==> config.mk <==
export PLATFORM = asap7
export DESIGN_NAME = entropy_encode_ac_run_stream
export DESIGN_NICKNAME = d
export VERILOG_FILES = /design/src/rtl/entropy_encode_ac_run_stream.sv
export SDC_FILE = /design/constraint.sdc
export NUM_CORES = 1
export LEC_CHECK = 0
export BUFFER_PORTS_ARGS = -buffer_cell BUFx2_ASAP7_75t_R
export CAP_MARGIN = 30
export CORE_AREA = 1 1 16.1 22.2
export CORNER = BC
export CTS_BUF_LIST = BUFx16f_ASAP7_75t_R
export CTS_CLUSTER_DIAMETER = 15
export CTS_CLUSTER_SIZE = 12
export DETAILED_ROUTE_END_ITERATION = 8
export DIE_AREA = 0 0 17.1 23.2
export GPL_ROUTABILITY_DRIVEN = 0
export PLACE_DENSITY = 0.54
export RECOVER_POWER = 25
export SYNTH_ARGS = -nofsm -noshare
export SYNTH_HDL_FRONTEND = slang
export SYNTH_SLANG_ARGS = --single-unit
==> constraint.sdc <==
# times in ps, capacitances in fF
create_clock -name clk -period 520 [get_ports clk]
set_input_delay 104 -clock clk [delete_from_list [all_inputs] [get_ports clk]]
set_output_delay 104 -clock clk [all_outputs]
set_load 2 [all_outputs]
==> src/rtl/entropy_encode_ac_run_stream.sv <==
// entropy_encode_ac_run_stream
// Counts zero runs over a slice-ordered stream of quantised AC coefficients and,
// on each nonzero coefficient, emits the adaptive Rice/exp-Golomb run codeword
// chosen by the previous run. The codeword is right-aligned; leading zeros are
// implied by cw_len.
//
// Ports:
//   clk, reset_n                  clock, synchronous active-low reset
//   in_valid/in_ready             coefficient beat handshake
//   in_coeff                      coefficient (only zero/nonzero matters)
//   in_slice_first/in_slice_last  slice boundary markers for the beat
//   cw_valid/cw_ready             codeword handshake
//   cw_bits, cw_len, cw_mask      right-aligned codeword, its length, low-len mask
//   err_run_ovf                   sticky flag, a run counter saturated
module entropy_encode_ac_run_stream #(
    parameter int unsigned COEFF_WIDTH = 20,
    parameter int unsigned RUN_WIDTH   = 12,
    parameter int unsigned CW_WIDTH    = 32
) (
    input  logic                   clk,
    input  logic                   reset_n,
    input  logic                   in_valid,
    output logic                   in_ready,
    input  logic [COEFF_WIDTH-1:0] in_coeff,
    input  logic                   in_slice_first,
    input  logic                   in_slice_last,
    output logic                   cw_valid,
    input  logic                   cw_ready,
    output logic [CW_WIDTH-1:0]    cw_bits,
    output logic [5:0]             cw_len,
    output logic [CW_WIDTH-1:0]    cw_mask,
    output logic                   err_run_ovf
);

    localparam int unsigned VW = RUN_WIDTH + 2;
    localparam int unsigned LW = 6;
    localparam logic [RUN_WIDTH-1:0] RUN_MAX   = '1;
    localparam logic [RUN_WIDTH-1:0] PREV_INIT = RUN_WIDTH'(4);

    logic [RUN_WIDTH-1:0] run_q, prev_run_q;
    logic                 ovf_q;

    logic                 s1_valid_q;
    logic                 s1_eg_q;
    logic [1:0]           s1_k_q;
    logic [VW-1:0]        s1_n_q;
    logic [1:0]           s1_esc_q;

    logic                 cw_valid_q;
    logic [CW_WIDTH-1:0]  cw_bits_q, cw_mask_q;
    logic [LW-1:0]        cw_len_q;

    // Handshake: stage 2 frees when empty or drained; stage 1 follows it.
    logic s2_load, s1_adv, accept, nz;
    assign s2_load  = !cw_valid_q || cw_ready;
    assign s1_adv   = s2_load || !s1_valid_q;
    assign in_ready = s1_adv;
    assign accept   = in_valid && in_ready;
    assign nz       = |in_coeff;

    // A slice-first beat codes against the slice-start state.
    logic [RUN_WIDTH-1:0] r_eff, p_eff;
    logic [VW-1:0]        r_ext, p_ext;
    assign r_eff = in_slice_first ? '0 : run_q;
    assign p_eff = in_slice_first ? PREV_INIT : prev_run_q;
    assign r_ext = VW'(r_eff);
    assign p_ext = VW'(p_eff);

    // Code class selection from the previous run.
    logic          cls_eg_d;
    logic [1:0]    cls_k_d, cls_esc_d;
    logic [VW-1:0] cls_n_d;

    always_comb begin
        cls_eg_d  = 1'b1;
        cls_k_d   = 2'd0;
        cls_n_d   = r_ext;
        cls_esc_d = 2'd0;
        if (p_ext < VW'(2)) begin
            if (r_ext < VW'(3)) begin
                cls_eg_d = 1'b0;
            end else begin
                cls_k_d   = 2'd1;
                cls_n_d   = r_ext - VW'(3);
                cls_esc_d = 2'd3;
            end
        end else if (p_ext < VW'(4)) begin
            if (r_ext < VW'(2)) begin
                cls_eg_d = 1'b0;
            end else begin
                cls_k_d   = 2'd1;
                cls_n_d   = r_ext - VW'(2);
                cls_esc_d = 2'd2;
            end
        end else if (p_ext == VW'(4)) begin
            cls_k_d = 2'd0;
        end else if (p_ext < VW'(9)) begin
            if (r_ext < VW'(4)) begin
                cls_eg_d = 1'b0;
                cls_k_d  = 2'd1;
            end else begin
                cls_k_d   = 2'd2;
                cls_n_d   = r_ext - VW'(4);
                cls_esc_d = 2'd2;
            end
        end else if (p_ext < VW'(15)) begin
            cls_k_d = 2'd1;
        end else begin
            cls_k_d = 2'd2;
        end
    end

    // Codeword formation from the registered class.
    logic [VW-1:0]       v_c;
    logic [LW-1:0]       lg_c, q_c, cw_len_d;
    logic [CW_WIDTH-1:0] cw_bits_d, cw_mask_d;

    always_comb begin
        v_c  = s1_n_q + (VW'(1) << s1_k_q);
        lg_c = '0;
        for (int i = 0; i < int'(VW); i++) begin
            if (v_c[i]) lg_c = LW'(i);
        end
        if (s1_eg_q) begin
            q_c       = lg_c - LW'(s1_k_q);
            cw_bits_d = CW_WIDTH'(v_c);
            cw_len_d  = (q_c << 1) + LW'(s1_k_q) + LW'(1) + LW'(s1_esc_q);
        end else begin
            q_c       = LW'(s1_n_q >> s1_k_q);
            cw_bits_d = CW_WIDTH'((VW'(1) << s1_k_q) |
                                  (s1_n_q & ((VW'(1) << s1_k_q) - VW'(1))));
            cw_len_d  = q_c + LW'(1) + LW'(s1_k_q);
        end
        cw_mask_d = '0;
        for (int i = 0; i < int'(CW_WIDTH); i++) begin
            cw_mask_d[i] = (LW'(i) < cw_len_d);
        end
    end

    // Run state, stage 1 and stage 2 registers.
    always_ff @(posedge clk) begin
        if (!reset_n) begin
            run_q      <= '0;
            prev_run_q <= PREV_INIT;
            ovf_q      <= 1'b0;
            s1_valid_q <= 1'b0;
            s1_eg_q    <= 1'b0;
            s1_k_q     <= '0;
            s1_n_q     <= '0;
            s1_esc_q   <= '0;
            cw_valid_q <= 1'b0;
            cw_bits_q  <= '0;
            cw_len_q   <= '0;
            cw_mask_q  <= '0;
        end else begin
            if (accept) begin
                if (nz) begin
                    run_q      <= '0;
                    prev_run_q <= r_eff;
                end else begin
                    prev_run_q <= p_eff;
                    if (in_slice_last) begin
                        run_q <= '0;
                    end else if (r_eff == RUN_MAX) begin
                        run_q <= RUN_MAX;
                        ovf_q <= 1'b1;
                    end else begin
                        run_q <= r_eff + RUN_WIDTH'(1);
                    end
                end
            end
            if (s1_adv) begin
                s1_valid_q <= accept && nz;
                if (accept && nz) begin
                    s1_eg_q  <= cls_eg_d;
                    s1_k_q   <= cls_k_d;
                    s1_n_q   <= cls_n_d;
                    s1_esc_q <= cls_esc_d;
                end
            end
            if (s2_load) begin
                cw_valid_q <= s1_valid_q;
                if (s1_valid_q) begin
                    cw_bits_q <= cw_bits_d;
                    cw_len_q  <= cw_len_d;
                    cw_mask_q <= cw_mask_d;
                end
            end
        end
    end

    assign cw_valid    = cw_valid_q;
    assign cw_bits     = cw_bits_q;
    assign cw_len      = cw_len_q;
    assign cw_mask     = cw_mask_q;
    assign err_run_ovf = ovf_q;

endmodule

== Word level (Yosys, flattened, before mapping) ==
Index checks and enable logic that the tools add are counted.
Word-level totals
  memories: 0
  bits in registers: 116
  input port bits: 26
  word-level logic and storage cells: 132
  RAM bits: 0
  bits in read-only memories: 0
  latch bits: 0
Cells by class
  muxes and demuxes: 50
  $mul: 0
  div/mod/pow operators: 0
  bitwise gates (word level): 4
  equal/unequal tests: 2
  shifts and indexed selects: 3
  reduce and logical (&&, ||, !) cells: 10
  add/subtract/negate cells: 12
  $lt $le $gt $ge: 39
Operators by type and width (number)
  2-to-1 mux 14 bit: 7
  less-than comparator 5 x 6 -> 1 bit, first input constant: 16
  2-to-1 mux 12 bit: 6
  2-to-1 mux 5 bit: 12
  less-than comparator 4 x 6 -> 1 bit, first input constant: 8
  less-than comparator 12 x 2 -> 1 bit, second input constant: 3
  AND 14 x 32 -> 32 bit: 1
  2-to-1 mux 32 bit: 1
  OR 32 bit: 1
  left shift 1 x 2 -> 32 bit, first input constant: 1
  subtractor 32 x 1 -> 32 bit, second input constant: 1
  2-to-1 mux 2 bit: 13
  subtractor 12 x 2 -> 13 bit, second input constant: 2
  less-than comparator 12 x 3 -> 1 bit, second input constant: 2
  less-than comparator 12 x 4 -> 1 bit, second input constant: 2
  less-than comparator 3 x 6 -> 1 bit, first input constant: 4
  OR reduction 20 bit: 1
  adder 6 x 2 -> 6 bit: 3
  adder 14 bit: 1
  left shift 1 x 2 -> 14 bit, first input constant: 1
  right shift 14 x 2 -> 6 bit: 1
  subtractor 12 x 3 -> 13 bit, second input constant: 1
  adder 12 x 1 -> 12 bit, second input constant: 1
  adder 6 x 1 -> 6 bit, second input constant: 2
  13 further kinds: 29

== Longest topological paths before layout ==
Gate-level depths: netlist of the first run.
  word-level depth: 21
  depth in mapped cells: 22

== Worst setup path before layout of the first run ==
OpenSTA, ideal clock, no wires.
  path kind: reg-to-reg
  start point: reg s1_k_q[1]
  end point: reg cw_mask_q[28] (netlist: cw_mask[28])
  setup time: 15.1 ps
  stages on the path, launching flop included: 22
  setup slack: -11.6 ps
  required time: 504.9 ps
  period minus slack after synthesis: 531.6 ps
  arrival: 516.6 ps
  path through: DFFHQNx1 > BUFx3 > BUFx2 > AND2x2 > AOI21x1 > AND5x1 > OA21x2 > AO221x1 > AO21x1 > XNOR2x2 > FAx1 > INVx1 > AOI21x1 > FAx1 > XNOR2x2 > NOR2x1 > OA211x2 > AO21x1 > NOR2x1 > BUFx2 > AND4x1 > OA21x2
Between the ends
  longest elaborated chain between the ends: 21
  elaborated cells on any way between the ends: 24
Ends and longest elaborated chain
  start: declaration: RTL line 45  | logic [1:0] s1_k_q;
  start signal: assignment: RTL line 176  | s1_k_q <= cls_k_d;
  left shift 1 x 2 -> 14 bit: RTL line 119  | v_c = s1_n_q + (VW'(1) << s1_k_q);
  adder 14 bit: RTL line 119
  2-to-1 mux 1 bit: RTL line 122  | if (v_c[i]) lg_c = LW'(i);
  2-to-1 mux 5 bit (12 in a row): RTL line 122
  subtractor 5 x 2 -> 5 bit: RTL line 125  | q_c = lg_c - LW'(s1_k_q);
  adder 6 x 2 -> 6 bit: RTL line 127  | cw_len_d = (q_c << 1) + LW'(s1_k_q) + LW'(1) + LW'(s1_esc_q);
  adder 6 x 1 -> 6 bit: RTL line 127
  adder 6 x 2 -> 6 bit: RTL line 127
  2-to-1 mux 6 bit (*): RTL line 124  | if (s1_eg_q) begin
  less-than comparator 5 x 6 -> 1 bit (*): RTL line 136  | cw_mask_d[i] = (LW'(i) < cw_len_d);
  end signal: assignment: RTL line 186  | cw_mask_q <= cw_mask_d;
  end: declaration: RTL line 50  | logic [CW_WIDTH-1:0] cw_bits_q, cw_mask_q;
Mark *: on every way between the ends. The rest lies on a longest branch, timed or not.
A chain may end at the register's enable or synchronous reset.

== Final worst setup path of the first run ==
  start point: reg s1_k_q[0]
  end point: reg cw_mask_q[27] (netlist: cw_mask[27])
Same word-level chain as after synthesis.

==> metrics.md, run 1 <==
| Metric | Value |
|---|---|
| CP Max Fanout | 9 |
| DP Wirelength | between 1.5 and 2 mm |
| Clock Path Buffers | 2 |
| Delay-heaviest family, CP | compound AO/OA/AOI/OAI gates |
| Number of remaining DRC errors | 0 |
| Routed WL | 2.332 mm |
| Max-slew violations | 0 |
| Worst setup margin | 16.42 ps |
| Switch share | ~29% |
| Gr usage total | 7.019% |
| Starting Density | 30.42% |
| Root buffer cell | BUFx16f |
| Least-Margin Pin Slew | 182.3 ps |
| Most common library cell in the layout ignoring fill and taps | INVx1 |
| Syn_area_per_cell | between 0.1 and 0.15 sq um |
| Hold depth | 1 |
| Gr ovfl total | 0 |
| First-pass GRT wire length | approximately 3.6 mm |
| Sink Count | 95 |
| Reg power frac | around two fifths |
| Critical path, cell by cell | AO21x2 > AO221x1 > OR3x4 > AND3x1 > AO221x1 > AO21x1 > XNOR2x2 > FAx1 > INVx1 > AOI21x1 > FAx1 > XNOR2x2 > NOR2x1 > OA211x2 > AO21x1 > NOR2x1 > BUFx3 > AND4x1 > OR3x1 |
| Post-synth ARST share | 0% |
| Critical Path RT | ~550 ps |
| Seq/Total Area, Yosys | roughly 29% |
| Outcome | complete, no violations |
| Hold Path End | cw_mask[24] |
| M2 wire length | around 840 um |
| Synth Flop Type | DFFHQNx1 |
| R2r setup slk | 16 ps |
| Clock Skews | 3.825 ps |
| Worst-Skew Late Latency | about 40 ps |
| Vias in the first global route | 6732 |
| Clock share of power | between 30% and 40% |
| Site Rows | 78 |
| DRT iter0 DRCs | between 100 and 150 |
| Peak per-stage delay on the critical path | about 43 ps |
| Fin area | 106.8 sq um |
| R2R Path End | cw_mask[27] |
| Commonest non-fill, non-tap cells in the layout | INVx1, DFFHQNx1, BUFx2, AO21x1, OA21x2 |
| CTS tree | built |
| H-tree depth | 3 |
| Die Y | approximately 23 um |
| Remaining antenna violation count | 0 |
| Final hold slack | 36.06 ps |
| Hold Path Origin | cw_mask[24] |
| Synth area leaders | DFFHQNx1, AO21x1, OA21x2 |
| Peak Freq | a little under 2 GHz |
| Final nets | about 890 |
| Pin count of the biggest net entering global routing | between 60 and 70 |
| Final setup vio count | 0 |
| Via count | about 7.3k |
| Wire per inst | 2.277 um |
| Fraction of layout cells with a size suffix above 1 | between 30% and 40% |
| Placed Area | ~100 sq um |
| Post-route minimum period | 503.6 ps |
| DR WL M3 | ~1.3 mm |
| Final period util | a little over nine tenths |
| DR vias/cell | around 7.2 |
| Worst R2R Path Depth | 19 |
| Reg2reg start | s1_k_q[0] |
| RSZ-0062 raised after global routing | no |
| WP buf/inv | 2 |
| Setup crit end kind | register |
| HP Class | register to register |
| Leakage power | about 71 nW |
| Post-Syn Instances | between 800 and 900 |
| IO buf count | 80 |
| Worst-path clk slew | between 10 and 15 ps |
| Relative slew slack | 43.03% |
| Setup Crit Path Kind | register to register |
| Fin util | about a third |
| Diode count | 0 |
| M4 wire length | 103 um |
| Die area | ~400 sq um |
| Die width | 17.10 um |
| Final hold violations | 0 |
| Arr. time, crit path | around 540 ps |
| Cell Int Power | between 0.5 and 0.6 mW |
| Largest vdd supply drop | approximately 2.8 mV |
| Post-synth top area cell | DFFHQNx1 |
| Pre-CTS setup slack | roughly 3.3 ps |
| Yosys warnings | 1 |
| Top-area cell type share of the netlist area | 28.71% |
| # Post-CTS Setup Buffers | 0 |
| # IOs | 99 |
| Power per cell area | about 7000 mW/mm^2 |
| Final TNS setup | 0 ps |
| Max Cap Viol | 0 |
| Worst path slowest cell | DFFHQNx1 |
| CTS Buf Count | 9 |
| Worst setup path startpoint | s1_k_q[0] |
| Synth cell types | 42 |
| Net Switching | between 0.2 and 0.25 mW |
| Register bit total from synthesis | 95 |
| Area delta synth->final | 10.67% |
| Core area | 317.3 sq um |
| Drt first pass iters | 4 |
| Logic pwr share | between 20% and 30% |
| Worst setup SP type | register |
| Cell area after synthesis | 96.51 sq um |
-- synth_stat cells (8+ instances only) --
master and instances:
OA21x2 58, NOR2x1 26, AO21x1 73, OA211x2 20
OAI22x1 13, XNOR2x2 13, AO22x1 8, AO32x1 23
AO221x1 13, OR4x1 14, AOI21x1 18, OAI21x1 14
OR2x2 26, NAND2x1 34, INVx1 95, AND4x1 14
AND2x2 54, OR3x1 23, BUFx2 76, DFFHQNx1 95
AND3x1 40
-- cell type report --
type | count | area, sq um
repair buffers | 104 | 8.034
multi-input cells | 541 | 58.26
well taps | 156 | 4.549
tie cells | 18 | 0.7873
flip-flops and latches | 95 | 27.72
clock inverters | 6 | 0.3937
inverters | 95 | 4.170
clock buffers | 9 | 2.887
fillers | 1590 | 210.5
-- sequential cells by signal (all words and copies together), names as in the netlist --
name and count:
cw_bits 14, cw_len 5, s1_valid_q 1, prev_run_q 12, s1_k_q 2, cw_valid 1
run_q 12, s1_esc_q 2, cw_mask 32, err_run_ovf 1, s1_eg_q 1, s1_n_q 12
-- what timing repair did --
item	4_1_cts	5_1_grt
hold buffers	0	0
gates resized for setup	0	5
setup endpoints to repair	0	17
-- power by group through the flow --
stage,clock [mW],combinational [mW],sequential (mW)
3_3_place_gp,0,0.157,0.307
4_1_cts,0.280,0.158,0.299
2_1_floorplan,0,0.138,0.304
5_1_grt,0.288,0.165,0.299
6_report,0.278,0.158,0.299
3_5_place_dp,0,0.158,0.307
-- metal layers --
| layer | vias up | part of all wire [%] | global-route usage [%] |
|---|---|---|---|
| M1 | 2926 | - | - |
| M6 | 0 | 0 | 0 |
| M2 | 4082 | 36 | 13.59 |
| M5 | 0 | 2.7 | 1.838 |
| M3 | 276 | 57 | 16.68 |
| M4 | 65 | 4.4 | 1.505 |
| M7 | - | 0 | 0 |
-- kinds of logic after synthesis --
| kind of cell | Yosys count | share of synthesized area [%] |
|---|---|---|
| AOI/OAI and AO/OA | 269 | 32.77 |
| xor gates and xnor gates | 15 | 2.493 |
| adders and majority gates | 3 | 0.6345 |
| buffers and inverters | 179 | 10.95 |
| DFF | 95 | 28.71 |
| other | 1 | 0.04532 |
| and+or+nand+nor | 254 | 24.40 |
-- per-stage QoR --
step	instances	total power, mW
after CTS	1024	0.7370
after detailed placement	1009	0.4643
after global placement	1009	0.4641
after global routing	1024	0.7527
after floorplan	833	0.4415
final	1024	0.7345
-- how the worst max path moves through the flow --
stage                   to  slack (ps)  depth (start not counted)
2_1_floorplan  cw_mask[28]         0.5                         21
3_3_place_gp   cw_mask[16]          11                         20
3_5_place_dp   cw_mask[16]           3                         20
4_1_cts        cw_mask[17]           6                         20
5_1_grt        cw_mask[27]         0.3                         19
6_report       cw_mask[27]          16                         19
Note: power is estimated with default switching activity, not from simulation.
==> inputs of run 2 (changes only) <==
--- a/config.mk
+++ b/config.mk
@@ -5,15 +5,16 @@
 export SDC_FILE = /design/constraint.sdc
 export NUM_CORES = 1
 export LEC_CHECK = 0
+export ABC_AREA = 1
 export BUFFER_PORTS_ARGS = -buffer_cell BUFx2_ASAP7_75t_R
 export CAP_MARGIN = 30
-export CORE_AREA = 1 1 16.1 22.2
+export CORE_AREA = 1 1 15.9 22
 export CORNER = BC
 export CTS_BUF_LIST = BUFx16f_ASAP7_75t_R
 export CTS_CLUSTER_DIAMETER = 15
 export CTS_CLUSTER_SIZE = 12
 export DETAILED_ROUTE_END_ITERATION = 8
-export DIE_AREA = 0 0 17.1 23.2
+export DIE_AREA = 0 0 16.9 23
 export GPL_ROUTABILITY_DRIVEN = 0
 export PLACE_DENSITY = 0.54
 export RECOVER_POWER = 25
==> metrics.md, run 2 <==
| Metric | Value |
|---|---|
| Worst path slowest cell | DFFHQNx1 |
| Die area | 388.7 sq um (-2.0%) |
| Vias in the first global route | 6531 (-3.0%) |
| Clock Skews | 4.351 ps (+0.5263 ps) |
| Wire per inst | 1.924 um (-16%) |
| Pre-CTS setup slack | -2.112 ps (-5.417 ps) |
| Post-synth top area cell | DFFHQNx1 |
| Synth cell types | 45 (+7.1%) |
| Post-synth ARST share | 0% (unchanged) |
| Relative slew slack | 60.05% (+17 points) |
| Remaining antenna violation count | 0 (unchanged) |
| Top-area cell type share of the netlist area | 29.35% (+0.65 points) |
| Most frequent cell after synthesis | INVx1 |
| Cell area after synthesis | 94.38 sq um (-2.2%) |
| Final period util | 97.82% (+0.97 points) |
| Final TNS setup | 0 ps (unchanged) |
| Worst setup margin | 11.35 ps (-5.068 ps) |
| Synth cell count leaders | INVx1, DFFHQNx1, NOR2x1 |
| CTS Buf Count | 9 (unchanged) |
| Hold depth | 1 (unchanged) |
| Post-Syn Instances | 832 (+2.0%) |
| IO buf count | 80 (unchanged) |
| Peak Freq | 1.966 GHz (-1.0%) |
| Gr usage total | 6.554% (-0.47 points) |
| CP Max Fanout | 8 (-1) |
| Die Y | 23 um (-0.86%) |
| Max FFs per register | 32 (unchanged) |
| Pin count of the biggest net entering global routing | 39 (-40%) |
| Commonest non-fill, non-tap cells in the layout | INVx1, DFFHQNx1, BUFx2, NOR2x1, NAND2x1 |
| Worst-Skew Late Latency | 41 ps (about the same) |
| Syn_area_per_cell | 0.1134 sq um (-4.1%) |
| Post-route minimum period | 508.6 ps (+5.068 ps) |
| Yosys warnings | 1 (unchanged) |
| Routed WL | 2.091 mm (-10%) |
| Root buffer cell | BUFx16f |
| Largest vdd supply drop | 3.056 mV (+10%) |
| Core area | 308.7 sq um (-2.7%) |
| Final hold violations | 0 (unchanged) |
| Least-Margin Pin Slew | 127.8 ps (-54.47 ps) |
| DP Wirelength | 1.686 mm (-6.3%) |
| Arr. time, crit path | 534 ps (about the same) |
| Final setup vio count | 0 (unchanged) |
| HP Class | register to register |
| RSZ-0062 raised after global routing | yes |
| H-tree depth | 3 (unchanged) |
| # IOs | 99 (unchanged) |
| Layout Cells excl Fill | 1087 (+6.2%) |
| Clock Path Buffers | 2 (unchanged) |
| Fin util | 35.46% (+1.8 points) |
| Fraction of layout cells with a size suffix above 1 | 30.65% (-6.3 points) |
| Setup Crit Path Kind | register to register |
| Worst-path clk slew | 10 ps (about the same) |
| Synth Flop Type | DFFHQNx1 |
| Via count | 6734 (-8.4%) |
| Critical Path RT | 545 ps (-6 ps) |
| Placed cells | 1059 (+5.0%) |
| Starting Density | 30.57% (+0.15 points) |
| Worst R2R Path Depth | 25 (+6) |
| Final hold slack | 35.29 ps (-0.7666 ps) |
| Final nets | 959 (+7.4%) |
| Gr ovfl total | 0 (unchanged) |
| DR vias/cell | 6.195 (-14%) |
| First-pass GRT wire length | 3.283 mm (-8.6%) |
| Sink Count | 95 (unchanged) |
| Site Rows | 77 (-1.3%) |
| Drt first pass iters | 4 (unchanged) |
| Setup crit end kind | register |
| Synth area leaders | DFFHQNx1, INVx1, NOR2x1 |
| Power per cell area | 7563 mW/mm^2 (+10%) |
| Fill count | 1556 (-2.1%) |
| # hold bufs at CTS | 0 (unchanged) |
| Leakage power | 71.19 nW (+0.62%) |
| Most common library cell in the layout ignoring fill and taps | INVx1 |
| Max Cap Viol | 0 (unchanged) |
| Seq/Total Area, Yosys | 29.35% (+0.65 points) |
| Diode count | 0 (unchanged) |
| Area delta synth->final | 16.01% |
| DRT iter0 DRCs | 85 (-22%) |
| Peak per-stage delay on the critical path | 41 ps (-2 ps) |
| Worst setup SP type | register |
| Die width | 16.90 um (-1.2%) |
| Number of remaining DRC errors | 0 (unchanged) |
| Max-slew violations | 0 (unchanged) |
| CTS tree | built |
| Register bit total from synthesis | 95 (unchanged) |
| Outcome | complete, no violations |
[run 2: cell count changes after synthesis, moves of 13 or more]
cell,change
NOR2x1,+54
AND3x1,-16
INVx1,+75
XOR2x2,+15
AO21x1,-17
OR3x1,-21
NAND2x1,+28
OA211x2,-14
OR2x2,-24
BUFx2,-28
OAI22x1,-13
AOI21x1,+20
[run 2: metrics by stage]
step,power (mW),area [sq um]
5_1_grt,0.8507,109.5
3_5_place_dp,0.5023,103.8
2_1_floorplan,0.4652,95.21
3_3_place_gp,0.5020,103.8
4_1_cts,0.8281,108.0
6_report,0.8280,109.5
[run 2: layer usage]
layer  vias up  wire length, um  global-route usage [%]  share of wire (%)
M3         250             1144                   15.02                 55
M4          42              128                   1.775                6.1
M7           -                0                       0                  0
M2        3580              774                   13.10                 37
M1        2862                -                       -                  -
M5           0               44                   1.561                2.1
M6           0                0                       0                  0
[run 2: timing repair]
action	in CTS	in global routing
resized for setup	2	7
endpoints found under the hold margin	0	0
setup endpoints to repair	3	30
pin swaps	2	11
setup buffers	0	14
[run 2: critical path, delay by kind of cell (launching register included)]
family	cells	cell delay [ps]
buf+inv	5	70
xor+xnor	3	79
flops	1	41
compound gates	7	104
simple gates	8	129
fa+ha+maj	2	66
[run 2: worst paths after layout]
path / from / to / slack [ps]
setup / recovery: s1_k_q[0] / cw_mask[30] / 11
hold / removal: cw_mask[23] / cw_mask[23] / 35
hold reg to reg: cw_mask[23] / cw_mask[23] / 35
setup reg to reg: s1_k_q[0] / cw_mask[30] / 11
[run 2: layout make-up]
type | instances | area [sq um] | area share, %
Clock buffer | 12 | 3.849 | 3.516
Clock inverter | 2 | 0.1750 | 0.1598
Inverter | 172 | 7.655 | 6.992
Multi-Input combinational cell | 511 | 55.04 | 50.27
Sequential cell | 95 | 27.72 | 25.32
Tap cell | 154 | 4.491 | 4.102
Tie cell | 18 | 0.7873 | 0.7191
Timing Repair Buffer | 123 | 9.769 | 8.923
[run 2: cells by family after synthesis]
| family | Yosys count | share of synthesized area, % |
|---|---|---|
| AO/OA/AOI/OAI | 233 | 27.85 |
| XOR/XNOR | 20 | 3.414 |
| adder cells (fa/ha/maj) | 3 | 0.6488 |
| buffers and inverters | 225 | 12.54 |
| flip-flops | 95 | 29.35 |
| other | 1 | 0.04635 |
| AND/OR/NAND/NOR | 255 | 26.14 |
[run 2: power breakdown]
group          switching, mW  internal (mW)
registers            0.00876          0.298
clock network          0.118          0.211
logic                  0.112         0.0797
total                  0.239          0.589
==> inputs of run 3 (changes only) <==
--- a/config.mk
+++ b/config.mk
@@ -10,7 +10,7 @@
 export CAP_MARGIN = 30
 export CORE_AREA = 1 1 15.9 22
 export CORNER = BC
-export CTS_BUF_LIST = BUFx16f_ASAP7_75t_R
+export CTS_BUF_LIST = BUFx8_ASAP7_75t_R BUFx16f_ASAP7_75t_R
 export CTS_CLUSTER_DIAMETER = 15
 export CTS_CLUSTER_SIZE = 12
 export DETAILED_ROUTE_END_ITERATION = 8
==> metrics.md, run 3 (synthesis results as in run 2) <==
| Metric | Value |
|---|---|
| Outcome | complete, no violations |
| Critical Path RT | 549 ps (+4 ps) |
| Max-slew violations | 0 (unchanged) |
| Worst path slowest cell | DFFHQNx1 |
| M2 Use GR | 13.09% (-0.019 points) |
| Final hold violations | 0 (unchanged) |
| Clock Skews | 3.308 ps (-1.044 ps) |
| Gr ovfl total | 0 (unchanged) |
| Via count | 6734 (unchanged) |
| Global-route M3 utilization | 15.00% (-0.023 points) |
| Fin area | 108.2 sq um (-1.2%) |
| Setup Crit Path Kind | register to register |
| RSZ-0062 raised after global routing | yes |
| Commonest non-fill, non-tap cells in the layout | INVx1, DFFHQNx1, BUFx2, NOR2x1, NAND2x1 |
| Global-route track usage on M4 | 1.775% (unchanged) |
| Worst path depth | 25 (unchanged) |
| Worst setup margin | 9.937 ps (-1.418 ps) |
| Max FFs per register | 32 (unchanged) |
| Worst setup SP type | register |
| # IOs | 99 (unchanged) |
| Diode count | 0 (unchanged) |
| Die area | 388.7 sq um (unchanged) |
| Wire per inst | 1.918 um (-0.29%) |
| DP Wirelength | 1.686 mm (unchanged) |
| Root buffer cell | BUFx8 |
| DR vias/cell | 6.195 (unchanged) |
| Placed Area | 103.8 sq um (unchanged) |
| Number of remaining DRC errors | 0 (unchanged) |
| H-tree depth | 3 (unchanged) |
| Peak Freq | 1.961 GHz (-0.28%) |
| Fill count | 1562 (+0.39%) |
| Worst-path clk slew | 15 ps (+5 ps) |
| Area delta synth->final | 14.63% |
| Worst-Skew Late Latency | 44 ps (+3 ps) |
| Vias in the first global route | 6527 (-0.061%) |
| DRT iter0 DRCs | 109 (+28%) |
| Fin util | 35.04% (-0.42 points) |
| Final nets | 959 (unchanged) |
| End of the critical path | cw_mask[30] |
| Pre-CTS setup slack | -2.112 ps (unchanged) |
| Largest vdd supply drop | 2.351 mV (-23%) |
| Gr usage total | 6.545% (-0.0088 points) |
| Fraction of layout cells with a size suffix above 1 | 30.76% (+0.11 points) |
| Max Cap Viol | 0 (unchanged) |
| Remaining antenna violation count | 0 (unchanged) |
| Worst R2R Path Depth | 25 (unchanged) |
| Sink Count | 95 (unchanged) |
| R2r setup slk | 10 ps (about the same) |
| R2R Path End | cw_mask[30] |
| Final TNS setup | 0 ps (unchanged) |
| Drt first pass iters | 4 (unchanged) |
| Least-Margin Pin Slew | 130.1 ps (+2.289 ps) |
| Most common library cell in the layout ignoring fill and taps | INVx1 |
| Post-route minimum period | 510.1 ps (+1.418 ps) |
| Die Y | 23 um (unchanged) |
| Relative slew slack | 59.34% (-0.72 points) |
| Pin count of the biggest net entering global routing | 39 (unchanged) |
| Clock Path Buffers | 2 (unchanged) |
| Final setup vio count | 0 (unchanged) |
| Final period util | 98.09% (+0.27 points) |
| Die width | 16.90 um (unchanged) |
| Site Rows | 77 (unchanged) |
| Multi-input combinational cell area | 55.04 sq um (unchanged) |
| Starting Density | 30.57% (unchanged) |
| Reg2reg start | s1_k_q[0] |
| Leakage power | 69.69 nW (-2.1%) |
| Peak per-stage delay on the critical path | 42 ps (about the same) |
| Final hold slack | 35.25 ps (-0.03640 ps) |
| Hold Path Origin | cw_mask[23] |
| IO buf count | 80 (unchanged) |
| Top Usage Layer GRT | M3 |
| Routed WL | 2.085 mm (-0.29%) |
| CP Max Fanout | 7 (-1) |
| CTS Buf Count | 9 (unchanged) |
| CTS tree | built |
| Arr. time, crit path | 539 ps (+6 ps) |
| Power per cell area | 6769 mW/mm^2 (-10%) |
| Reg area | 27.73 sq um (about the same) |
| Delay-heaviest family, CP | simple AND/OR/NAND/NOR gates |
| Worst setup path startpoint | s1_k_q[0] |
| Setup crit end kind | register |
| WP buf/inv | 5 (unchanged) |
| HP Class | register to register |
| First-pass GRT wire length | 3.282 mm (about the same) |
| Core area | 308.7 sq um (unchanged) |
[run 3: power by group]
group          internal, mW  switching, mW  leakage [nW]
logic                0.0796          0.112          51.6
registers             0.297        0.00878          15.6
clock network         0.133          0.102          2.48
[run 3: worst min-delay path by stage]
stage                              to  slack, ps  cells after the start
after floorplan            cw_mask[3]         34                      1
after global placement     cw_mask[3]         35                      1
after detailed placement  cw_mask[23]         35                      1
after CTS                 cw_mask[23]         36                      1
after global routing       cw_mask[7]         37                      1
final                     cw_mask[23]         35                      1
[run 3: layer usage]
layer	wire length (um)	up-vias	part of all wire, %
M7	0	-	0
M6	0	0	0
M5	40	0	1.9
M4	124	41	5.9
M3	1145	248	55
M2	775	3583	37
M1	-	2862	-
[run 3: metrics by stage]
stage               power (mW)  cells
detailed placement      0.5023   1059
floorplan               0.4652    849
global route            0.7548   1087
finish                  0.7323   1087
global placement        0.5020   1059
CTS                     0.7328   1073
[run 3: repair_timing]
item                                    4_1_cts  5_1_grt
resized for setup                             2        8
setup buffers                                 0       14
hold buffers                                  0        0
pin swaps                                     2       12
endpoints found under the setup margin        3       31
[run 3: area by class of cell]
| class | count | area share (%) |
|---|---|---|
| sequential | 95 | 25.63 |
| inverter | 172 | 7.075 |
| multi-input combinational | 511 | 50.88 |
| clock inverter | 2 | 0.1617 |
| timing repair buffer | 123 | 9.030 |
| clock buffer | 12 | 2.345 |
| tap | 154 | 4.151 |
| tie | 18 | 0.7278 |
